Note: the PDK is modified. The flow below ran on ASAP7 with modified .lib files, in which the cells' delays, pin capacitances and power were randomly rescaled. The results are therefore not those of the original ASAP7. The other PDK files (.lef, .gds, wire RC) are unchanged.

==> src/rtl/tt_stack_pkg.sv <==
// Shared definitions for the tt_stack request/response interface.
package tt_stack_pkg;

  localparam int unsigned TT_DW = 32;
  localparam int unsigned TT_AW = 8;

  localparam logic OP_PUSH = 1'b0;
  localparam logic OP_POP  = 1'b1;

  localparam int unsigned ERR_OK    = 0;
  localparam int unsigned ERR_FULL  = 1;
  localparam int unsigned ERR_EMPTY = 2;

  typedef enum logic [1:0] {
    ST_IDLE      = 2'd0,
    ST_REQ       = 2'd1,
    ST_WAIT_RESP = 2'd2
  } tt_state_e;

endpackage

==> src/rtl/tt_result_fifo.sv <==
// First-word fall-through synchronous FIFO; DEPTH must be a power of two.
module tt_result_fifo #(
  parameter int unsigned DW    = 32,
  parameter int unsigned DEPTH = 2
) (
  input  logic          iclk,
  input  logic          ireset_n,
  input  logic          iwr,
  input  logic [DW-1:0] iwdata,
  input  logic          ird,
  output logic [DW-1:0] ordata,
  output logic          ovalid,
  output logic          ofull
);

  localparam int unsigned PW = (DEPTH > 1) ? $clog2(DEPTH) : 1;
  localparam int unsigned CW = PW + 1;

  logic [DW-1:0] mem [DEPTH];
  logic [PW-1:0] wr_ptr;
  logic [PW-1:0] rd_ptr;
  logic [CW-1:0] cnt;
  logic          wr_en;
  logic          rd_en;

  assign ovalid = (cnt != '0);
  assign ofull  = (cnt == CW'(DEPTH));
  assign ordata = mem[rd_ptr];
  assign wr_en  = iwr & ~ofull;
  assign rd_en  = ird & ovalid;

  // Storage, pointers and occupancy; simultaneous write and read are allowed.
  always_ff @(posedge iclk or negedge ireset_n) begin
    if (!ireset_n) begin
      for (int i = 0; i < int'(DEPTH); i++) begin
        mem[i] <= '0;
      end
      wr_ptr <= '0;
      rd_ptr <= '0;
      cnt    <= '0;
    end else begin
      if (wr_en) begin
        mem[wr_ptr] <= iwdata;
        wr_ptr      <= wr_ptr + PW'(1);
      end
      if (rd_en) begin
        rd_ptr <= rd_ptr + PW'(1);
      end
      cnt <= cnt + CW'(wr_en) - CW'(rd_en);
    end
  end

endmodule

==> src/rtl/tt_stack_master.sv <==
// Initiator for the tt_stack request/response interface.
// Optional build macro TT_STACK_MASTER_GUARD_EN: drop commands the shadow
// depth shows to be illegal and count them without touching the stack.
module tt_stack_master
  import tt_stack_pkg::*;
#(
  parameter int unsigned DW           = TT_DW,
  parameter int unsigned AW           = TT_AW,
  parameter int unsigned RFIFO_DEPTH  = 2,
  parameter int unsigned RESP_TIMEOUT = 15,
  parameter int unsigned CNT_W        = 16
) (
  input  logic             iclk,
  input  logic             ireset_n,
  input  logic             icmd_valid,
  output logic             ocmd_ready,
  input  logic             icmd_op,
  input  logic [DW-1:0]    icmd_data,
  output logic             ostk_req_valid,
  input  logic             istk_ready,
  output logic             ostk_req_op,
  output logic [DW-1:0]    ostk_req_push_data,
  input  logic             istk_resp_valid,
  input  logic [DW-1:0]    istk_resp_pop_data,
  input  logic [DW-1:0]    istk_resp_error_code,
  input  logic             istk_max_valid,
  input  logic [DW-1:0]    istk_max_data,
  output logic             ores_valid,
  input  logic             ires_ready,
  output logic [DW-1:0]    ores_data,
  output logic             ores_is_max,
  output logic [DW-1:0]    ores_max_data,
  output logic [AW:0]      odepth,
  output logic [CNT_W-1:0] oerr_full_cnt,
  output logic [CNT_W-1:0] oerr_empty_cnt,
  output logic [CNT_W-1:0] oerr_timeout_cnt,
  output logic             obusy
);

  localparam int unsigned TMO_W = (RESP_TIMEOUT > 1) ? $clog2(RESP_TIMEOUT + 1) : 1;
  localparam int unsigned RW    = 2 * DW + 1;
  localparam logic [AW:0] DEPTH_MAX = {1'b1, {AW{1'b0}}};

  tt_state_e        state;
  logic             op_q;
  logic [DW-1:0]    data_q;
  logic [TMO_W-1:0] tmo_q;
  logic             run_q;
  logic             cmd_fire;
  logic             err_full;
  logic             err_empty;
  logic             guard_full;
  logic             guard_empty;
  logic             fifo_wr;
  logic             fifo_full;
  logic [RW-1:0]    fifo_wdata;
  logic [RW-1:0]    fifo_rdata;

  function automatic logic [CNT_W-1:0] sat_inc(input logic [CNT_W-1:0] v);
    return (v == '1) ? v : v + CNT_W'(1);
  endfunction

  // Ready is decoded from registered state only; run_q keeps it low through reset.
  assign ocmd_ready         = run_q & (state == ST_IDLE) & ~fifo_full;
  assign cmd_fire           = icmd_valid & ocmd_ready;
  assign ostk_req_valid     = (state == ST_REQ);
  assign ostk_req_op        = op_q;
  assign ostk_req_push_data = data_q;
  assign obusy              = (state != ST_IDLE);

  // Codes other than full/empty are treated as success.
  assign err_full  = (istk_resp_error_code == DW'(ERR_FULL));
  assign err_empty = (istk_resp_error_code == DW'(ERR_EMPTY));

`ifdef TT_STACK_MASTER_GUARD_EN
  assign guard_empty = (icmd_op == OP_POP)  & (odepth == '0);
  assign guard_full  = (icmd_op == OP_PUSH) & (odepth == DEPTH_MAX);
`else
  assign guard_empty = 1'b0;
  assign guard_full  = 1'b0;
`endif

  assign fifo_wr    = (state == ST_WAIT_RESP) & istk_resp_valid;
  assign fifo_wdata = {istk_resp_pop_data, istk_max_valid, istk_max_data};

  // Command sequencing, shadow depth, error counters and response watchdog.
  always_ff @(posedge iclk or negedge ireset_n) begin
    if (!ireset_n) begin
      state            <= ST_IDLE;
      op_q             <= OP_PUSH;
      data_q           <= '0;
      tmo_q            <= '0;
      run_q            <= 1'b0;
      odepth           <= '0;
      oerr_full_cnt    <= '0;
      oerr_empty_cnt   <= '0;
      oerr_timeout_cnt <= '0;
    end else begin
      run_q <= 1'b1;
      case (state)
        ST_IDLE: begin
          if (cmd_fire) begin
            if (guard_empty) begin
              oerr_empty_cnt <= sat_inc(oerr_empty_cnt);
            end else if (guard_full) begin
              oerr_full_cnt <= sat_inc(oerr_full_cnt);
            end else begin
              op_q   <= icmd_op;
              data_q <= icmd_data;
              state  <= ST_REQ;
            end
          end
        end
        ST_REQ: begin
          if (istk_ready) begin
            if (err_full) begin
              oerr_full_cnt <= sat_inc(oerr_full_cnt);
              state         <= ST_IDLE;
            end else if (err_empty) begin
              oerr_empty_cnt <= sat_inc(oerr_empty_cnt);
              state          <= ST_IDLE;
            end else if (op_q == OP_PUSH) begin
              if (odepth != DEPTH_MAX) begin
                odepth <= odepth + (AW+1)'(1);
              end
              state <= ST_IDLE;
            end else begin
              tmo_q <= '0;
              state <= ST_WAIT_RESP;
            end
          end
        end
        ST_WAIT_RESP: begin
          if (istk_resp_valid) begin
            if (odepth != '0) begin
              odepth <= odepth - (AW+1)'(1);
            end
            state <= ST_IDLE;
          end else if (tmo_q == TMO_W'(RESP_TIMEOUT - 1)) begin
            oerr_timeout_cnt <= sat_inc(oerr_timeout_cnt);
            state            <= ST_IDLE;
          end else begin
            tmo_q <= tmo_q + TMO_W'(1);
          end
        end
        default: state <= ST_IDLE;
      endcase
    end
  end

  // Result buffer; the IDLE credit check guarantees space for every write.
  tt_result_fifo #(
    .DW    (RW),
    .DEPTH (RFIFO_DEPTH)
  ) u_result_fifo (
    .iclk     (iclk),
    .ireset_n (ireset_n),
    .iwr      (fifo_wr),
    .iwdata   (fifo_wdata),
    .ird      (ires_ready),
    .ordata   (fifo_rdata),
    .ovalid   (ores_valid),
    .ofull    (fifo_full)
  );

  assign ores_data     = fifo_rdata[RW-1 -: DW];
  assign ores_is_max   = fifo_rdata[DW];
  assign ores_max_data = fifo_rdata[DW-1:0];

endmodule

==> config.mk <==
export PLATFORM = asap7
export DESIGN_NAME = tt_stack_master
export DESIGN_NICKNAME = d
export VERILOG_FILES = /design/src/rtl/tt_stack_pkg.sv /design/src/rtl/tt_result_fifo.sv /design/src/rtl/tt_stack_master.sv
export SDC_FILE = /design/constraint.sdc
export NUM_CORES = 1
export LEC_CHECK = 0
export ABC_AREA = 1
export BUFFER_PORTS_ARGS = -buffer_cell BUFx2_ASAP7_75t_R
export CAP_MARGIN = 30
export CORE_UTILIZATION = 53
export CORNER = TC
export CTS_BUF_LIST = BUFx16f_ASAP7_75t_R
export DETAILED_ROUTE_END_ITERATION = 8
export PLACE_DENSITY = 0.79
export SYNTH_ARGS = -nofsm -noshare
export SYNTH_HDL_FRONTEND = slang
export SYNTH_SLANG_ARGS = --single-unit
export TC_NLDM_LIB_FILES = /design/modified/asap7sc7p5t_AO_RVT_TT_nldm_211120.lib /design/modified/asap7sc7p5t_INVBUF_RVT_TT_nldm_220122.lib /design/modified/asap7sc7p5t_OA_RVT_TT_nldm_211120.lib /design/modified/asap7sc7p5t_SIMPLE_RVT_TT_nldm_211120.lib /design/modified/asap7sc7p5t_SEQ_RVT_TT_nldm_220123.lib
==> constraint.sdc <==
# times in ps, capacitances in fF
create_clock -name iclk -period 743 [get_ports iclk]
set_input_delay 148.6 -clock iclk [delete_from_list [all_inputs] [get_ports iclk]]
set_output_delay 148.6 -clock iclk [all_outputs]
set_load 5 [all_outputs]
==> asap7_excerpts/config.mk <==
# Some lines of asap7/config.mk
# The design's config.mk overrides what is set with ?=.
export DONT_USE_CELLS          = *x1p*_ASAP7* *xp*_ASAP7*
export DONT_USE_CELLS          += SDF* ICG*
export IO_PLACER_H             ?= M4
export IO_PLACER_V             ?= M5
export MIN_ROUTING_LAYER       ?= M2
export MIN_CLK_ROUTING_LAYER   ?= M4
export MAX_ROUTING_LAYER       ?= M7
==> asap7_excerpts/tech.lef <==
# Some lines of asap7/lef/asap7_tech_1x_201209.lef
LAYER M2
  TYPE ROUTING ;
  DIRECTION HORIZONTAL ;
  WIDTH 0.018 ;
  PITCH 0.045 0.036 ;
END M2
LAYER M3
  TYPE ROUTING ;
  DIRECTION VERTICAL ;
  PITCH 0.036 ;
  WIDTH 0.018 ;
END M3
LAYER M4
  TYPE ROUTING ;
  DIRECTION HORIZONTAL ;
  PITCH 0.048 ;
  WIDTH 0.024 ;
END M4
LAYER M5
  TYPE ROUTING ;
  DIRECTION VERTICAL ;
  PITCH 0.048 ;
  WIDTH 0.024 ;
END M5
LAYER M6
  TYPE ROUTING ;
  DIRECTION HORIZONTAL ;
  PITCH 0.064 ;
  WIDTH 0.032 ;
END M6
LAYER M7
  TYPE ROUTING ;
  DIRECTION VERTICAL ;
  PITCH 0.064 ;
  WIDTH 0.032 ;
  TYPE ROUTING ;
  DIRECTION VERTICAL ;
END M7
# Some lines of asap7/lef/asap7sc7p5t_28_R_1x_220121a.lef
SITE asap7sc7p5t
  CLASS CORE ;
  SIZE 0.054 BY 0.270 ;
END asap7sc7p5t
==> asap7_excerpts/setRC.tcl <==
# Some lines of asap7/setRC.tcl
# kohm/um and fF/um, for estimates until the routed wires are extracted.
set_layer_rc -layer M2 -resistance 4.62311E-02 -capacitance 1.84542E-01
set_layer_rc -layer M3 -resistance 3.63251E-02 -capacitance 1.53955E-01
set_layer_rc -layer M4 -resistance 2.03083E-02 -capacitance 1.89434E-01
set_layer_rc -layer M5 -resistance 1.93005E-02 -capacitance 1.71593E-01
set_layer_rc -layer M6 -resistance 1.18619E-02 -capacitance 1.76146E-01
set_layer_rc -layer M7 -resistance 1.25311E-02 -capacitance 1.47030E-01
set_wire_rc -signal -resistance 3.23151E-02 -capacitance 1.73323E-01
set_wire_rc -clock -resistance 5.13971E-02 -capacitance 1.44549E-01
==> asap7_excerpts/modified/cells.lib <==
/* modified .lib: these are not the original PDK's values */
/* An excerpt, not the whole library; the values are the modified ones that the flow read. It holds,
   for a selection of cell families, the type with the most instances after synthesis of the first
   run. Some cells of the worst setup path after synthesis of the first run are included. Delay
   tables are given for some arcs of that path, cut to the rows and columns near its slews and
   loads. Of an arc's conditions, only those that set its delay on the path are kept. The other
   tables are samples, cut to their first index points. Units and nominal conditions, the same in
   each file, are given once. Everything else is left out. */
/* /design/modified/asap7sc7p5t_AO_RVT_TT_nldm_211120.lib (modified) */
library (asap7sc7p5t_AO_RVT_TT_nldm_211120) {
  delay_model : table_lookup;
  capacitive_load_unit (1,ff);
  leakage_power_unit : "1pW";
  time_unit : "1ps";
  voltage_unit : "1V";
  input_threshold_pct_fall : 50;
  input_threshold_pct_rise : 50;
  nom_voltage : 0.7;
  output_threshold_pct_fall : 50;
  output_threshold_pct_rise : 50;
  slew_lower_threshold_pct_fall : 10;
  slew_lower_threshold_pct_rise : 10;
  slew_upper_threshold_pct_fall : 90;
  slew_upper_threshold_pct_rise : 90;
  lu_table_template (delay_template_7x7_x1) {
    variable_1 : input_net_transition;
    variable_2 : total_output_net_capacitance;
  }
  cell (AO21x1_ASAP7_75t_R) {
    area : 0.08748;
    leakage_power () {
      value : 78.8665;
    }
    pin (Y) {
      direction : output;
      function : "(A1 * A2) + (B)";
      timing () {
        related_pin : "A1";
        timing_sense : positive_unate;
        timing_type : combinational;
        cell_rise (delay_template_7x7_x1) {
          index_1 ("5, 10");
          index_2 ("0.72, 1.44, 2.88");
          values ( \
            "26.0842, 31.2038, 40.5068", \
            "27.8174, 32.9346, 42.229" \
          );
        }
      }
    }
    pin (A1) {
      direction : input;
      capacitance : 0.689471;
      rise_capacitance : 0.689471;
      fall_capacitance : 0.678874;
    }
    pin (A2) {
      direction : input;
      capacitance : 0.706825;
      rise_capacitance : 0.706825;
      fall_capacitance : 0.706316;
    }
    pin (B) {
      direction : input;
      capacitance : 0.707714;
      rise_capacitance : 0.699992;
      fall_capacitance : 0.707714;
    }
  }
}
/* /design/modified/asap7sc7p5t_INVBUF_RVT_TT_nldm_220122.lib (modified) */
library (asap7sc7p5t_INVBUF_RVT_TT_nldm_211120) {
  lu_table_template (delay_template_7x7_x1) {
    variable_1 : input_net_transition;
    variable_2 : total_output_net_capacitance;
  }
  cell (BUFx2_ASAP7_75t_R) {
    area : 0.0729;
    leakage_power () {
      value : 75.0343;
    }
    pin (Y) {
      direction : output;
      function : "A";
      timing () {
        related_pin : "A";
        timing_sense : positive_unate;
        timing_type : combinational;
        cell_rise (delay_template_7x7_x1) {
          index_1 ("5, 10, 20, 40");
          index_2 ("5.76, 11.52");
          values ( \
            "25.2144, 36.212", \
            "26.9619, 37.894", \
            "29.9583, 40.8879", \
            "35.2668, 46.2431" \
          );
        }
      }
    }
    pin (A) {
      direction : input;
      capacitance : 0.619764;
      rise_capacitance : 0.619764;
      fall_capacitance : 0.619707;
    }
  }
  cell (INVx1_ASAP7_75t_R) {
    area : 0.04374;
    leakage_power () {
      value : 29.1605;
    }
    pin (Y) {
      direction : output;
      function : "!A";
      timing () {
        related_pin : "A";
        timing_sense : negative_unate;
        timing_type : combinational;
        cell_rise (delay_template_7x7_x1) {
          index_1 ("5, 10, 20");
          index_2 ("0.72, 1.44, 2.88");
          values ( \
            "7.18344, 10.2349, 16.1985", \
            "9.04733, 12.0805, 18.0054", \
            "12.0569, 15.8793, 22.0112" \
          );
        }
      }
    }
    pin (A) {
      direction : input;
      capacitance : 0.539337;
      rise_capacitance : 0.539337;
      fall_capacitance : 0.539093;
    }
  }
}
/* /design/modified/asap7sc7p5t_OA_RVT_TT_nldm_211120.lib (modified) */
library (asap7sc7p5t_OA_RVT_TT_nldm_211120) {
  lu_table_template (delay_template_7x7_x1) {
    variable_1 : input_net_transition;
    variable_2 : total_output_net_capacitance;
  }
  power_lut_template (power_template_7x7_x1) {
    variable_1 : input_transition_time;
    variable_2 : total_output_net_capacitance;
  }
  cell (OA21x2_ASAP7_75t_R) {
    area : 0.10206;
    leakage_power () {
      value : 158.262;
    }
    pin (Y) {
      direction : output;
      function : "(A1 * B) + (A2 * B)";
      internal_power () {
        related_pin : "B";
        when : "(!A1 * A2)";
        rise_power (power_template_7x7_x1) {
          index_1 ("5, 10");
          index_2 ("1.44, 2.88, 5.76");
          values ( \
            "0.187079, 0.196119, 0.205292", \
            "0.183091, 0.191859, 0.201265" \
          );
        }
      }
    }
    pin (A1) {
      direction : input;
      capacitance : 0.565778;
      rise_capacitance : 0.558088;
      fall_capacitance : 0.565778;
    }
    pin (A2) {
      direction : input;
      capacitance : 0.596589;
      rise_capacitance : 0.595602;
      fall_capacitance : 0.596589;
    }
    pin (B) {
      direction : input;
      capacitance : 0.584107;
      rise_capacitance : 0.584107;
      fall_capacitance : 0.576413;
    }
  }
  cell (OAI21x1_ASAP7_75t_R) {
    area : 0.11664;
    pin (Y) {
      direction : output;
      function : "(!A1 * !A2) + (!B)";
      timing () {
        related_pin : "B";
        timing_sense : negative_unate;
        timing_type : combinational;
        when : "(!A1 * A2)";
        cell_rise (delay_template_7x7_x1) {
          index_1 ("20, 40, 80");
          index_2 ("0.72, 1.44");
          values ( \
            "8.45074, 10.3123", \
            "11.2415, 13.8935", \
            "15.0361, 18.7223" \
          );
        }
      }
    }
    pin (A1) {
      direction : input;
      capacitance : 1.13465;
      rise_capacitance : 1.13465;
      fall_capacitance : 1.11899;
    }
    pin (A2) {
      direction : input;
      capacitance : 0.971547;
      rise_capacitance : 0.971547;
      fall_capacitance : 0.97147;
    }
    pin (B) {
      direction : input;
      capacitance : 1.2757;
      rise_capacitance : 1.27352;
      fall_capacitance : 1.2757;
    }
  }
}
/* /design/modified/asap7sc7p5t_SIMPLE_RVT_TT_nldm_211120.lib (modified) */
library (asap7sc7p5t_SIMPLE_RVT_TT_nldm_211120) {
  lu_table_template (delay_template_7x7_x1) {
    variable_1 : input_net_transition;
    variable_2 : total_output_net_capacitance;
  }
  power_lut_template (power_template_7x7_x1) {
    variable_1 : input_transition_time;
    variable_2 : total_output_net_capacitance;
  }
  cell (AND2x2_ASAP7_75t_R) {
    area : 0.08748;
    leakage_power () {
      value : 89.8716;
    }
    pin (Y) {
      direction : output;
      function : "(A * B)";
      timing () {
        related_pin : "A";
        timing_sense : positive_unate;
        timing_type : combinational;
        cell_rise (delay_template_7x7_x1) {
          index_1 ("5, 10, 20");
          index_2 ("1.44, 2.88");
          values ( \
            "27.0778, 32.0709", \
            "28.7657, 33.7438", \
            "31.9826, 36.9521" \
          );
        }
      }
    }
    pin (A) {
      direction : input;
      capacitance : 0.502659;
      rise_capacitance : 0.502659;
      fall_capacitance : 0.488907;
    }
    pin (B) {
      direction : input;
      capacitance : 0.547375;
      rise_capacitance : 0.547066;
      fall_capacitance : 0.547375;
    }
  }
  cell (FAx1_ASAP7_75t_R) {
    area : 0.20412;
    leakage_power () {
      value : 135.801;
    }
    pin (CON) {
      direction : output;
      function : "(!A * !B) + (!A * !CI) + (!B * !CI)";
      timing () {
        related_pin : "A";
        timing_sense : negative_unate;
        timing_type : combinational;
        cell_rise (delay_template_7x7_x1) {
          index_1 ("5, 10");
          index_2 ("0.72, 1.44");
          values ( \
            "22.538, 29.1494", \
            "24.4153, 31.0899" \
          );
        }
      }
    }
    pin (SN) {
      direction : output;
      function : "(A * B * !CI) + (A * !B * CI) + (!A * B * CI) + (!A * !B * !CI)";
    }
    pin (A) {
      direction : input;
      capacitance : 1.79042;
      rise_capacitance : 1.78682;
      fall_capacitance : 1.79042;
    }
    pin (B) {
      direction : input;
      capacitance : 1.95678;
      rise_capacitance : 1.95594;
      fall_capacitance : 1.95678;
    }
    pin (CI) {
      direction : input;
      capacitance : 1.46457;
      rise_capacitance : 1.46245;
      fall_capacitance : 1.46457;
    }
  }
  cell (NAND2x1_ASAP7_75t_R) {
    area : 0.08748;
    leakage_power () {
      value : 44.7054;
    }
    pin (Y) {
      direction : output;
      function : "(!A) + (!B)";
      timing () {
        related_pin : "A";
        timing_sense : negative_unate;
        timing_type : combinational;
        cell_rise (delay_template_7x7_x1) {
          index_1 ("10, 20, 40, 80");
          index_2 ("0.72, 1.44, 2.88, 5.76, 11.52");
          values ( \
            "15.9621, 20.0033, 27.6094, 42.7499, 72.8842", \
            "20.7909, 24.7559, 32.4563, 47.596, 77.7266", \
            "28.1576, 33.4228, 42.4317, 57.7125, 87.5115", \
            "38.5324, 45.9987, 58.0168, 77.0179, 107.748" \
          );
        }
      }
      internal_power () {
        related_pin : "B";
        rise_power (power_template_7x7_x1) {
          index_1 ("5, 10");
          index_2 ("0.72, 1.44");
          values ( \
            "0.207468, 0.215721", \
            "0.199306, 0.205772" \
          );
        }
      }
    }
    pin (A) {
      direction : input;
      capacitance : 0.901067;
      rise_capacitance : 0.901067;
      fall_capacitance : 0.868114;
    }
    pin (B) {
      direction : input;
      capacitance : 0.901201;
      rise_capacitance : 0.899847;
      fall_capacitance : 0.901201;
    }
  }
  cell (NOR2x1_ASAP7_75t_R) {
    area : 0.08748;
    leakage_power () {
      value : 70.574;
    }
    pin (Y) {
      direction : output;
      function : "(!A * !B)";
      timing () {
        related_pin : "A";
        timing_sense : negative_unate;
        timing_type : combinational;
        cell_fall (delay_template_7x7_x1) {
          index_1 ("5, 10, 20, 40, 80");
          index_2 ("0.72, 1.44, 2.88, 5.76");
          values ( \
            "12.8985, 16.4837, 23.4409, 37.2443", \
            "15.2999, 18.906, 25.8639, 39.7735", \
            "19.9451, 23.9831, 31.0939, 44.7689", \
            "26.4394, 32.1053, 40.9749, 55.1655", \
            "35.7501, 42.9364, 55.1857, 74.2162" \
          );
        }
      }
    }
    pin (A) {
      direction : input;
      capacitance : 0.981333;
      rise_capacitance : 0.944468;
      fall_capacitance : 0.981333;
    }
    pin (B) {
      direction : input;
      capacitance : 0.996836;
      rise_capacitance : 0.996836;
      fall_capacitance : 0.994416;
    }
  }
  cell (OR3x1_ASAP7_75t_R) {
    area : 0.08748;
    leakage_power () {
      value : 61.2476;
    }
    pin (Y) {
      direction : output;
      function : "(A) + (B) + (C)";
      timing () {
        related_pin : "B";
        timing_sense : positive_unate;
        timing_type : combinational;
        cell_rise (delay_template_7x7_x1) {
          index_1 ("40, 80");
          index_2 ("0.72, 1.44");
          values ( \
            "23.8852, 27.162", \
            "29.7117, 33.016" \
          );
        }
      }
    }
    pin (A) {
      direction : input;
      capacitance : 0.479122;
      rise_capacitance : 0.479122;
      fall_capacitance : 0.477424;
    }
    pin (B) {
      direction : input;
      capacitance : 0.44798;
      rise_capacitance : 0.438812;
      fall_capacitance : 0.44798;
    }
    pin (C) {
      direction : input;
      capacitance : 0.448212;
      rise_capacitance : 0.438188;
      fall_capacitance : 0.448212;
    }
  }
  cell (TIEHIx1_ASAP7_75t_R) {
    area : 0.04374;
    leakage_power () {
      value : 0.543636;
    }
    pin (H) {
      direction : output;
      function : "1";
    }
  }
  cell (XOR2x2_ASAP7_75t_R) {
    area : 0.16038;
    leakage_power () {
      value : 145.97;
    }
    pin (Y) {
      direction : output;
      function : "(A * !B) + (!A * B)";
      timing () {
        related_pin : "A";
        timing_sense : positive_unate;
        timing_type : combinational;
        when : "!B";
        cell_rise (delay_template_7x7_x1) {
          index_1 ("5, 10, 20");
          index_2 ("1.44, 2.88");
          values ( \
            "20.6056, 24.1002", \
            "21.6847, 25.1769", \
            "23.6855, 27.1614" \
          );
        }
      }
    }
    pin (A) {
      direction : input;
      capacitance : 0.782711;
      rise_capacitance : 0.713275;
      fall_capacitance : 0.782711;
    }
    pin (B) {
      direction : input;
      capacitance : 0.826226;
      rise_capacitance : 0.826226;
      fall_capacitance : 0.819686;
    }
  }
}
/* /design/modified/asap7sc7p5t_SEQ_RVT_TT_nldm_220123.lib (modified) */
library (asap7sc7p5t_SEQ_RVT_TT_nldm_220123) {
  lu_table_template (delay_template_7x7) {
    variable_1 : input_net_transition;
    variable_2 : total_output_net_capacitance;
  }
  power_lut_template (passive_power_template_7x1) {
    variable_1 : input_transition_time;
  }
  cell (DFFASRHQNx1_ASAP7_75t_R) {
    area : 0.37908;
    leakage_power () {
      value : 178.904;
    }
    pin (QN) {
      direction : output;
      function : "IQN";
      timing () {
        related_pin : "CLK";
        timing_sense : non_unate;
        timing_type : rising_edge;
        cell_rise (delay_template_7x7) {
          index_1 ("5, 10, 20");
          index_2 ("0.72, 1.44");
          values ( \
            "55.3889, 60.9904", \
            "57.2516, 62.8512", \
            "60.8754, 66.4938" \
          );
        }
      }
    }
    pin (CLK) {
      direction : input;
      capacitance : 0.467528;
      rise_capacitance : 0.467528;
      fall_capacitance : 0.465707;
      internal_power () {
        when : "(!D * !RESETN * !SETN * !QN)";
        rise_power (passive_power_template_7x1) {
          index_1 ("5, 10");
          values ( \
            "0.173559, 0.17167" \
          );
        }
      }
    }
    pin (D) {
      direction : input;
      capacitance : 0.567296;
      rise_capacitance : 0.567296;
      fall_capacitance : 0.564343;
    }
    pin (RESETN) {
      direction : input;
      capacitance : 0.747188;
      rise_capacitance : 0.747188;
      fall_capacitance : 0.744697;
    }
    pin (SETN) {
      direction : input;
      capacitance : 1.09024;
      rise_capacitance : 1.08801;
      fall_capacitance : 1.09024;
    }
    ff (IQN,IQNN) {
      clear : "!SETN";
      clocked_on : "CLK";
      next_state : "!D";
      preset : "!RESETN";
    }
  }
}
Results with the modified .lib:
Use of the excerpt's cells after synthesis of the first run
{"lib_cell": "DFFASRHQNx1", "n": 231, "total_area_um2": 87.567}
{"lib_cell": "INVx1", "n": 189, "total_area_um2": 8.267}
{"lib_cell": "NAND2x1", "n": 178, "total_area_um2": 15.571}
{"lib_cell": "NOR2x1", "n": 145, "total_area_um2": 12.685}
{"lib_cell": "OA21x2", "n": 140, "total_area_um2": 14.288}
{"lib_cell": "AO21x1", "n": 110, "total_area_um2": 9.623}
{"lib_cell": "OAI21x1", "n": 109, "total_area_um2": 12.714}
{"lib_cell": "BUFx2", "n": 52, "total_area_um2": 3.791}
{"lib_cell": "XOR2x2", "n": 48, "total_area_um2": 7.698}
{"lib_cell": "OR3x1", "n": 33, "total_area_um2": 2.887}
{"lib_cell": "AND2x2", "n": 3, "total_area_um2": 0.262}
{"lib_cell": "FAx1", "n": 1, "total_area_um2": 0.204}
{"lib_cell": "TIEHIx1", "n": 1, "total_area_um2": 0.044}
{"lib_cell": "types not in the excerpt (19)", "n": 61, "total_area_um2": 6.911}
{"lib_cell": "all cells", "n": 1301, "total_area_um2": 182.512}

Slew, load and delay along the worst setup path after synthesis of the first run
OpenSTA, ideal clock, no wires.
{"block": "synth_launch", "kind": "in2reg", "input_arrival_ps": 148.6}
{"lib_cell": "NOR2x1", "pins": "A -> Y", "edge_in_out": "rise -> fall", "input_transition_ps": 0.0, "load_cap_fF": 0.87, "arc_delay_ps": 11.2}
{"lib_cell": "NAND2x1", "pins": "A -> Y", "edge_in_out": "fall -> rise", "input_transition_ps": 15.5, "load_cap_fF": 1.35, "arc_delay_ps": 22.1}
{"lib_cell": "NOR2x1", "pins": "A -> Y", "edge_in_out": "rise -> fall", "input_transition_ps": 26.1, "load_cap_fF": 1.74, "arc_delay_ps": 28.0}
{"lib_cell": "NAND2x1", "pins": "A -> Y", "edge_in_out": "fall -> rise", "input_transition_ps": 30.1, "load_cap_fF": 3.81, "arc_delay_ps": 42.4}
{"lib_cell": "OR3x1", "pins": "B -> Y", "edge_in_out": "rise -> rise", "input_transition_ps": 56.6, "load_cap_fF": 0.62, "arc_delay_ps": 25.8}
{"lib_cell": "BUFx2", "pins": "A -> Y", "edge_in_out": "rise -> rise", "input_transition_ps": 10.5, "load_cap_fF": 6.29, "arc_delay_ps": 28.1}
{"lib_cell": "BUFx2", "pins": "A -> Y", "edge_in_out": "rise -> rise", "input_transition_ps": 29.6, "load_cap_fF": 11.18, "arc_delay_ps": 42.8}
{"lib_cell": "OAI21x1", "pins": "A1 -> Y", "edge_in_out": "rise -> fall", "input_transition_ps": 49.8, "load_cap_fF": 1.28, "arc_delay_ps": 13.8}
{"lib_cell": "OAI21x1", "pins": "B -> Y", "edge_in_out": "fall -> rise", "input_transition_ps": 22.6, "load_cap_fF": 0.57, "arc_delay_ps": 8.4}
{"block": "synth_capture", "t_arrival_ps": 371.3, "required_time_ps": 717.5, "setup_slack_ps": 346.2}

Results with the modified .lib:
==> impl_metrics.env, run 1 <==
export IMPL_synth_xor_area_share_pct=4.569
export IMPL_grt_usage_pct=10.02
export IMPL_dpl_cell_area_um2=213.6
export IMPL_fmax_mhz=1871
export IMPL_p_leak_nw=100.6
export IMPL_cp_end_kind="flop"
export IMPL_rrSetupSlack_ps=209
export IMPL_synth_compound_area_share_pct=20.51
export IMPL_crit_arrival_ps=579
export IMPL_rsz0062_at_grt="false"
export IMPL_yosysMostFrequentCell="DFFASRHQNx1"
export IMPL_cp_start_kind="flop"
export IMPL_via_per_inst=6.458
export IMPL_final_setup_worst_slack_ps=208.6
export IMPL_cts_hold_buf=0
export IMPL_tns_ps=0
export IMPL_hold_slack_ps=57.65
export IMPL_worst_pin_slew_ps=513.8
export IMPL_yosys_top_cells_count="DFFASRHQNx1, INVx1, NAND2x1"
export IMPL_die_w_um=20.56
export IMPL_vias=12418
export IMPL_gp_congestion=0.5603
export IMPL_synth_main_ff_cell="DFFASRHQNx1"
export IMPL_die_y_um=20.56
export IMPL_startpoint="state[0]"
export IMPL_dp_slack_ps=246.1
export IMPL_io_pins=295
export IMPL_min_path_type="reg2reg"
export IMPL_ys_types=32
export IMPL_async_flop_share_pct=100.0
export IMPL_irDropWorstVdd_uv=2365
export IMPL_drt_pre_antenna_iters=3
export IMPL_fp_coreArea_um2=340.1
export IMPL_die_area_um2=422.6
export IMPL_final_util_pct=64.47
export IMPL_maxSlewHeadroom_pct=-60.57
export IMPL_antenna_left=0
export IMPL_grt_overflow_total=0
export IMPL_power_mw=1.695
export IMPL_first_iter_violations=259
export IMPL_yosysWarnings=1
export IMPL_drc_errors=0
export IMPL_status="finished, violations left"
export IMPL_rr_worst_depth=6
export IMPL_row_count=68
export IMPL_synthAdderAreaFrac_pct=0.1118
export IMPL_io_buffers=294
export IMPL_grt_pass1_wl_um=5749
export IMPL_slew_violations=100
export IMPL_ys_ff_latch=231
export IMPL_fin_area_um2=219.2
export IMPL_cts_path_max_buffers=3
export IMPL_synthTopCellsByArea="DFFASRHQNx1, NAND2x1, OA21x2"
export IMPL_post_dp_hpwl_um=2565
export IMPL_synthCells=1301
export IMPL_drive_above_1_share_pct=30.39
export IMPL_cts_sinks=231
export IMPL_clk_latency_ps=67
export IMPL_hold_path_startpoint="oerr_timeout_cnt[15]"
export IMPL_htree_levels=1
export IMPL_yosys_area_share_simple_pct=19.09
export IMPL_syn_cell_area_um2=182.5
export IMPL_synth_top_area_share_pct=47.98
export IMPL_dp_cells=1902
export IMPL_wl_per_cell_um=1.830
export IMPL_cap_viol_max_count=0
export IMPL_cts_setup_buffers=0
export IMPL_r2r_start="state[0]"
export IMPL_syn_to_final_growth_pct=20.12
export IMPL_syn_area_per_cell_um2=0.1403
export IMPL_crit_end="u_result_fifo.mem[72]"
export IMPL_critPathKind="reg2reg"
export IMPL_grt_max_degree=135
export IMPL_yosysTopAreaCell="DFFASRHQNx1"
export IMPL_p_per_area_nw_per_um2=7731
export IMPL_final_cells=1923
export IMPL_nNetsFinal=1919
export IMPL_cts_inserted_buffers=13
export IMPL_antenna_cells=0
export IMPL_ctsRootBufferMaster="BUFx16f"
export IMPL_cp_data_required_time_ps=788
export IMPL_worst_path_max_fanout=130
export IMPL_grt_pass1_vias=11803
export IMPL_seq_area_frac_synth_pct=47.98
export IMPL_violations="max-slew violations"
export IMPL_drt_wl_total_um=3520
export IMPL_r2r_end="u_result_fifo.mem[72]"
export IMPL_finalHoldViolCount=0
export IMPL_cts_resized=0
export IMPL_fin_crit_ps=534.4
export IMPL_timing_final_crit_share_pct=71.93
export IMPL_final_setup_skew_ps=5.684
export IMPL_clkSlewWorstSetupHoldPaths_ps=16
export IMPL_setup_violations_final=0
export IMPL_synth_comb_area_leader="compound AO/OA/AOI/OAI gates"
export IMPL_start_util_pct=53.67
export IMPL_cts_tree="done"
[layout make-up]
type | count | area, um^2
Tap cell | 136 | 3.966
Inverter | 197 | 8.733
Clock inverter | 7 | 1.050
Multi-Input combinational cell | 806 | 80.83
Fill cell | 1838 | 120.8
Sequential cell | 231 | 87.57
Clock buffer | 13 | 4.170
Tie cell | 232 | 10.15
Timing Repair Buffer | 301 | 22.76
[cell usage in the layout, fill, tap and decap left out, types with 4 or more instances in the layout]
master,n
XNOR2x2,4
INVx2,9
NOR2x1,145
BUFx2,293
OR3x1,33
OR4x1,7
OA21x2,140
DFFASRHQNx1,231
BUFx6f,4
INVx1,190
OAI21x1,109
NOR3x1,4
NAND2x1,178
BUFx16f,13
XOR2x2,48
OR2x2,8
AO21x1,110
TIEHIx1,232
[power by group]
group / switching, mW / internal, mW / total, mW
sequential: 0.102 / 0.348 / 0.449
clock: 0.132 / 0.141 / 0.274
combinational: 0.547 / 0.425 / 0.972
total: 0.781 / 0.914 / 1.69
[routing by layer]
layer	vias up	routed length [um]	global-route usage, %
M2	6706	1249	22.93
M5	0	177	3.122
M4	186	429	3.870
M3	729	1664	19.52
M1	4797	-	-
M7	-	0	0
M6	0	0	0
[cell families (layout without fill, tap and decap cells)]
group | Yosys count | count (layout)
buf+inv | 263 | 518
other cells | 1 | 232
compound gates | 364 | 364
xor+xnor | 52 | 52
simple gates | 389 | 389
flops | 231 | 231
fa+ha+maj | 1 | 1
[sequential cells by signal (all words and copies together) (netlist names)]
name / count
u_result_fifo.mem: 130
ostk_req_push_data: 32
oerr_empty_cnt: 16
oerr_full_cnt: 16
oerr_timeout_cnt: 16
odepth: 9
tmo_q: 4
state: 2
u_result_fifo.cnt: 2
ostk_req_op: 1
run_q: 1
u_result_fifo.rd_ptr: 1
u_result_fifo.wr_ptr: 1
[worst max-delay path, stage by stage, from the launching register on]
cell and delay (ps):
DFFASRHQNx1 86, INVx1 30, OR3x1 50, OR3x1 40
BUFx6f 31, NAND2x1 89, OA21x2 30
[worst min-delay path by stage]
stage / cells after the start / to / slack, ps
after floorplan: 1 / oerr_timeout_cnt[15] / 55
after global placement: 1 / oerr_timeout_cnt[15] / 57
after detailed placement: 1 / oerr_timeout_cnt[15] / 59
after CTS: 1 / oerr_timeout_cnt[15] / 58
after global routing: 1 / oerr_timeout_cnt[15] / 61
final: 1 / oerr_timeout_cnt[15] / 58
Note: power is estimated with default switching activity, not from simulation.
==> run 2: changes to the inputs <==
--- a/config.mk
+++ b/config.mk
@@ -5,14 +5,14 @@
 export SDC_FILE = /design/constraint.sdc
 export NUM_CORES = 1
 export LEC_CHECK = 0
-export ABC_AREA = 1
+export ABC_AREA = 0
 export BUFFER_PORTS_ARGS = -buffer_cell BUFx2_ASAP7_75t_R
 export CAP_MARGIN = 30
-export CORE_UTILIZATION = 53
+export CORE_UTILIZATION = 50
 export CORNER = TC
 export CTS_BUF_LIST = BUFx16f_ASAP7_75t_R
 export DETAILED_ROUTE_END_ITERATION = 8
-export PLACE_DENSITY = 0.79
+export PLACE_DENSITY = 0.78
 export SYNTH_ARGS = -nofsm -noshare
 export SYNTH_HDL_FRONTEND = slang
 export SYNTH_SLANG_ARGS = --single-unit
==> constraint.sdc (replaced) <==
# times in ps, capacitances in fF
create_clock -name iclk -period 470 [get_ports iclk]
set_input_delay 94 -clock iclk [delete_from_list [all_inputs] [get_ports iclk]]
set_output_delay 94 -clock iclk [all_outputs]
set_load 5 [all_outputs]
Results with the modified .lib:
==> impl_metrics.env, run 2 <==
export IMPL_critPathMaxStageDelay_ps=73
export IMPL_cts_path_max_buffers=3
export IMPL_synthTopCellsByArea="DFFASRHQNx1, AO21x1, NOR2x1"
export IMPL_maxSlewHeadroom_pct=3.195
export IMPL_fp_coreArea_um2=331.2
export IMPL_fmax_mhz=2341
export IMPL_worst_pin_slew_ps=309.8
export IMPL_grt_pass1_vias=11377
export IMPL_async_flop_share_pct=100.0
export IMPL_p_leak_nw=89.72
export IMPL_grt_usage_pct=10.21
export IMPL_io_pins=295
export IMPL_dpl_cell_area_um2=200.9
export IMPL_wl_per_cell_um=1.952
export IMPL_row_count=67
export IMPL_yosys_top_cells_count="DFFASRHQNx1, INVx1, AO21x1"
export IMPL_die_area_um2=413.7
export IMPL_grt_max_degree=109
export IMPL_cts_setup_buffers=0
export IMPL_crit_arrival_ps=333
export IMPL_antenna_cells=0
export IMPL_cp_start_kind="flop"
export IMPL_via_per_inst=6.620
export IMPL_cts_resized=0
export IMPL_setup_violations_final=0
export IMPL_first_iter_violations=324
export IMPL_post_dp_hpwl_um=2579
export IMPL_cp_data_required_time_ps=376
export IMPL_tns_ps=0
export IMPL_syn_cell_area_um2=168.2
export IMPL_yosysMostFrequentCell="DFFASRHQNx1"
export IMPL_irDropWorstVdd_uv=6098
export IMPL_drt_wl_total_um=3515
export IMPL_rsz0062_at_grt="false"
export IMPL_dp_cells=1781
export IMPL_critPathKind="reg2out"
export IMPL_ys_types=37
export IMPL_clk_latency_ps=65
export IMPL_crit_chain="BUFx6f, NAND2x1, OA21x2, BUFx2"
export IMPL_ctsRootBufferMaster="BUFx16f"
export IMPL_registers_top_by_ff_count="u_result_fifo.mem"
export IMPL_status="completed"
export IMPL_slew_violations=0
export IMPL_cp_end_kind="output port"
export IMPL_drt_pre_antenna_iters=4
export IMPL_htree_levels=1
export IMPL_worst_path_max_fanout=100
export IMPL_synthCells=1166
export IMPL_syn_area_per_cell_um2=0.1442
export IMPL_final_cells=1801
export IMPL_fin_area_um2=206.0
export IMPL_yosysWarnings=1
export IMPL_crit_slowest_cell="DFFASRHQNx1"
export IMPL_drive_above_1_share_pct=29.75
export IMPL_clkSlewWorstSetupHoldPaths_ps=18
export IMPL_grt_pass1_wl_um=5601
export IMPL_final_cell_mix="BUFx2, TIEHIx1, DFFASRHQNx1"
export IMPL_gp_congestion=0.6116
export IMPL_cap_viol_max_count=0
export IMPL_synth_main_ff_cell="DFFASRHQNx1"
export IMPL_timing_final_crit_share_pct=90.89
export IMPL_start_util_pct=50.79
export IMPL_cts_inserted_buffers=13
export IMPL_vias=11922
export IMPL_ys_ff_latch=231
export IMPL_grt_overflow_total=0
export IMPL_cts_hold_buf=0
export IMPL_layout_commonest_cell="BUFx2"
export IMPL_antenna_left=0
export IMPL_rr_worst_depth=8
export IMPL_finalHoldViolCount=0
export IMPL_seq_area_frac_synth_pct=52.07
export IMPL_fin_crit_ps=427.2
export IMPL_min_path_type="in2async"
export IMPL_largest_reg_flops=130
export IMPL_io_buffers=294
export IMPL_p_per_area_nw_per_um2=12100
export IMPL_final_setup_skew_ps=6.524
export IMPL_cts_tree="done"
export IMPL_die_y_um=20.34
export IMPL_yosysTopAreaCell="DFFASRHQNx1"
export IMPL_die_w_um=20.34
export IMPL_cts_sinks=231
export IMPL_nNetsFinal=1799
export IMPL_synth_top_area_share_pct=52.07
export IMPL_syn_to_final_growth_pct=22.50
export IMPL_drc_errors=0
==> run 2: cell count changes after synthesis, sizes merged, moves of 26 or more <==
cell   delta
AND3     +72
NOR2     -34
OAI21    -91
INV      -26
AO21     +56
XOR2     -48
NAND2    -97
OA21     -59
XNOR2    +38
==> run 2: final timing paths <==
check | start | to | slack (ps)
setup / recovery | u_result_fifo.rd_ptr | ores_data[28] | 43
hold / removal | ireset_n | u_result_fifo.mem[43] | 20
setup reg to reg | state[1] | u_result_fifo.mem[86] | 47
hold reg to reg | oerr_timeout_cnt[15] | oerr_timeout_cnt[15] | 61
max in group asynchronous | ireset_n | ostk_req_push_data[8] | 266
min in group iclk | icmd_data[31] | ostk_req_push_data[31] | 56
==> run 2: final cells by class <==
| cell class | instances | area, um^2 |
|---|---|---|
| tie | 232 | 10.15 |
| fill | 1737 | 125.1 |
| tap | 134 | 3.907 |
| clock buffer | 14 | 4.491 |
| timing repair buffer | 317 | 24.04 |
| clock inverter | 6 | 0.6561 |
| inverter | 171 | 7.523 |
| sequential | 231 | 87.57 |
| multi-input combinational | 696 | 67.68 |
==> run 2: routing by layer <==
layer | wire (um) | GRT usage (%) | up-vias
M7 | 0 | 0 | -
M6 | 0 | 0 | 0
M5 | 185 | 2.982 | 2
M4 | 500 | 4.667 | 160
M3 | 1632 | 20.09 | 819
M2 | 1195 | 22.69 | 6432
M1 | - | - | 4509
==> run 2: critical path, delay by kind of cell (launching register included) <==
family                 cells  cell delay (ps)
DFF                        1               73
buffers and inverters      2               67
and+or+nand+nor            1               49
AOI/OAI and AO/OA          1               25
==> run 2: power breakdown <==
group	total, mW	internal, mW	switching, mW
clock network	0.443	0.239	0.205
logic	1.35	0.573	0.781
registers	0.696	0.550	0.145
==> run 2: kinds of logic (layout without fill, tap and decap cells) <==
family	count (synthesis)	in the layout	share of synthesized area, %
other cells	1	232	0.02601
xor+xnor	42	42	4.031
compound gates	273	273	15.49
fa+ha+maj	1	1	0.1214
flops	231	231	52.07
buf+inv	238	508	7.664
simple gates	380	380	20.60
==> run 2: through the flow <==
| stage | hold slack (ps) | utilization [%] | worst slack [ps] | total power, mW |
|---|---|---|---|---|
| floorplan | 57.94 | - | 62.26 | 1.727 |
| global placement | 60.64 | 60.66 | 27.53 | 2.048 |
| detailed placement | 60.63 | 60.66 | 26.81 | 2.060 |
| CTS | 38.78 | 62.21 | 56.07 | 2.505 |
| global route | 30.63 | 62.21 | 27.62 | 2.586 |
| finish | 20.03 | 62.21 | 42.82 | 2.493 |
==> run 3: changes to the inputs <==
==> constraint.sdc (replaced) <==
# times in ps, capacitances in fF
create_clock -name iclk -period 470 [get_ports iclk]
set_input_delay 94 -clock iclk [delete_from_list [all_inputs] [get_ports iclk]]
set_output_delay 94 -clock iclk [all_outputs]
set_load 0.5 [all_outputs]
Results with the modified .lib:
==> impl_metrics.env, run 3 (synthesized netlist as in run 2, its figures left out) <==
export IMPL_die_w_um=20.34
export IMPL_cp_end_kind="flop"
export IMPL_gp_congestion=0.6138
export IMPL_die_y_um=20.34
export IMPL_post_dp_hpwl_um=2540
export IMPL_cp_data_required_time_ps=513
export IMPL_syn_to_final_growth_pct=22.27
export IMPL_worst_pin_slew_ps=254.4
export IMPL_grt_util_m4_pct=4.638
export IMPL_nNetsFinal=1796
export IMPL_drt_wl_total_um=3516
export IMPL_dpl_cell_area_um2=200.8
export IMPL_largest_reg_flops=130
export IMPL_fp_coreArea_um2=331.2
export IMPL_final_cell_mix="BUFx2, TIEHIx1, DFFASRHQNx1"
export IMPL_fin_crit_ps=430.6
export IMPL_io_pins=295
export IMPL_crit_slowest_cell="DFFASRHQNx1"
export IMPL_slew_violations=0
export IMPL_grt_overflow_total=0
export IMPL_cp_top_family="simple AND/OR/NAND/NOR gates"
export IMPL_cts_resized=0
export IMPL_grt_max_degree=110
export IMPL_drive_above_1_share_pct=29.63
export IMPL_use_m2_pct=22.99
export IMPL_grt_usage_pct=10.12
export IMPL_clk_latency_ps=65
export IMPL_fillers=1730
export IMPL_via_per_inst=6.620
export IMPL_registers_top_by_ff_count="u_result_fifo.mem"
export IMPL_timing_final_crit_share_pct=91.61
export IMPL_crit_chain="INVx2, NAND2x2, INVx2, AND3x2, BUFx6f, NAND2x1, BUFx6f, OR2x2, OA21x2"
export IMPL_vias=11903
export IMPL_io_buffers=294
export IMPL_first_iter_violations=323
export IMPL_p_per_area_nw_per_um2=10510
export IMPL_seqPwrFrac_pct=32.2
export IMPL_critPathKind="reg2reg"
export IMPL_worst_path_max_fanout=66
export IMPL_tns_ps=0
export IMPL_fin_area_um2=205.6
export IMPL_antenna_left=0
export IMPL_cts_setup_buffers=0
export IMPL_critPathMaxStageDelay_ps=69
export IMPL_setup_violations_final=0
export IMPL_cts_hold_buf=0
export IMPL_grt_pass1_vias=11153
export IMPL_fmax_mhz=2322
export IMPL_grt_pass1_wl_um=5532
export IMPL_grt_busiest_layer="M2"
export IMPL_rrSetupSlack_ps=39
export IMPL_drc_errors=0
export IMPL_layout_commonest_cell="BUFx2"
export IMPL_crit_buf_inv=4
export IMPL_cp_start_kind="flop"
export IMPL_htree_levels=1
export IMPL_status="completed"
export IMPL_comb_power_share_pct=47.6
export IMPL_min_path_type="in2async"
export IMPL_row_count=67
export IMPL_p_leak_nw=89.64
export IMPL_drt_pre_antenna_iters=4
export IMPL_final_setup_skew_ps=6.403
export IMPL_netSwitchingFraction_pct=37.59
export IMPL_rr_worst_depth=9
export IMPL_finalHoldViolCount=0
export IMPL_ctsRootBufferMaster="BUFx16f"
export IMPL_cts_tree="done"
export IMPL_p_int_mw=1.349
export IMPL_clkSlewWorstSetupHoldPaths_ps=18
export IMPL_die_area_um2=413.7
export IMPL_wl_per_cell_um=1.956
export IMPL_cts_inserted_buffers=13
export IMPL_crit_arrival_ps=473
export IMPL_maxSlewHeadroom_pct=20.51
export IMPL_crit_cells=9
export IMPL_irDropWorstVdd_uv=4094
export IMPL_grt_use_m3_pct=19.58
export IMPL_start_util_pct=50.79
export IMPL_clkPwrFrac_pct=20.2
export IMPL_cts_sinks=231
export IMPL_antenna_cells=0
export IMPL_cap_viol_max_count=0
export IMPL_cts_path_max_buffers=3
export IMPL_p_sw_mw=0.8125
export IMPL_rsz0062_at_grt="false"
## run 3: power by group through the flow
stage / logic [mW] / registers, mW / clock network [mW]
after floorplan: 0.724 / 0.679 / 0
after global placement: 1.02 / 0.699 / 0
after detailed placement: 1.03 / 0.702 / 0
after CTS: 1.04 / 0.696 / 0.443
after global routing: 1.09 / 0.709 / 0.459
final: 1.03 / 0.695 / 0.438
## run 3: path summary, 6_finish.rpt
kind | to | startpoint
setup / recovery | u_result_fifo.mem[1] | state[1]
hold / removal | u_result_fifo.mem[113] | ireset_n
setup reg to reg | u_result_fifo.mem[1] | state[1]
hold reg to reg | oerr_empty_cnt[15] | oerr_empty_cnt[15]
max in group asynchronous | oerr_empty_cnt[1] | ireset_n
min in group iclk | ostk_req_push_data[29] | icmd_data[29]
## run 3: stage by stage
stage / hold WS (ps) / utilization [%] / cells / setup slack (ps) / power, mW
after floorplan: 57.94 / - / 1397 / 62.98 / 1.402
after global placement: 60.42 / 60.63 / 1778 / 26.68 / 1.722
after detailed placement: 61.92 / 60.63 / 1778 / 26.57 / 1.733
after CTS: 44.97 / 62.10 / 1798 / 40.69 / 2.174
after global routing: 35.12 / 62.10 / 1798 / 18.88 / 2.256
final: 35.15 / 62.10 / 1798 / 39.42 / 2.161
## run 3: layout make-up
| type | instances | area [um^2] | share of cell area (%) |
|---|---|---|---|
| Clock buffer | 14 | 4.491 | 2.184 |
| Clock inverter | 6 | 0.3645 | 0.1773 |
| Inverter | 171 | 7.523 | 3.659 |
| Multi-Input combinational cell | 696 | 67.68 | 32.91 |
| Sequential cell | 231 | 87.57 | 42.58 |
| Tap cell | 134 | 3.907 | 1.900 |
| Tie cell | 232 | 10.15 | 4.935 |
| Timing Repair Buffer | 314 | 23.95 | 11.65 |
## run 3: layer usage
metal	share of wire [%]	wire length (um)
M6	0	0
M5	5.1	179
M3	46	1609
M4	15	512
M2	35	1214
M7	0	0
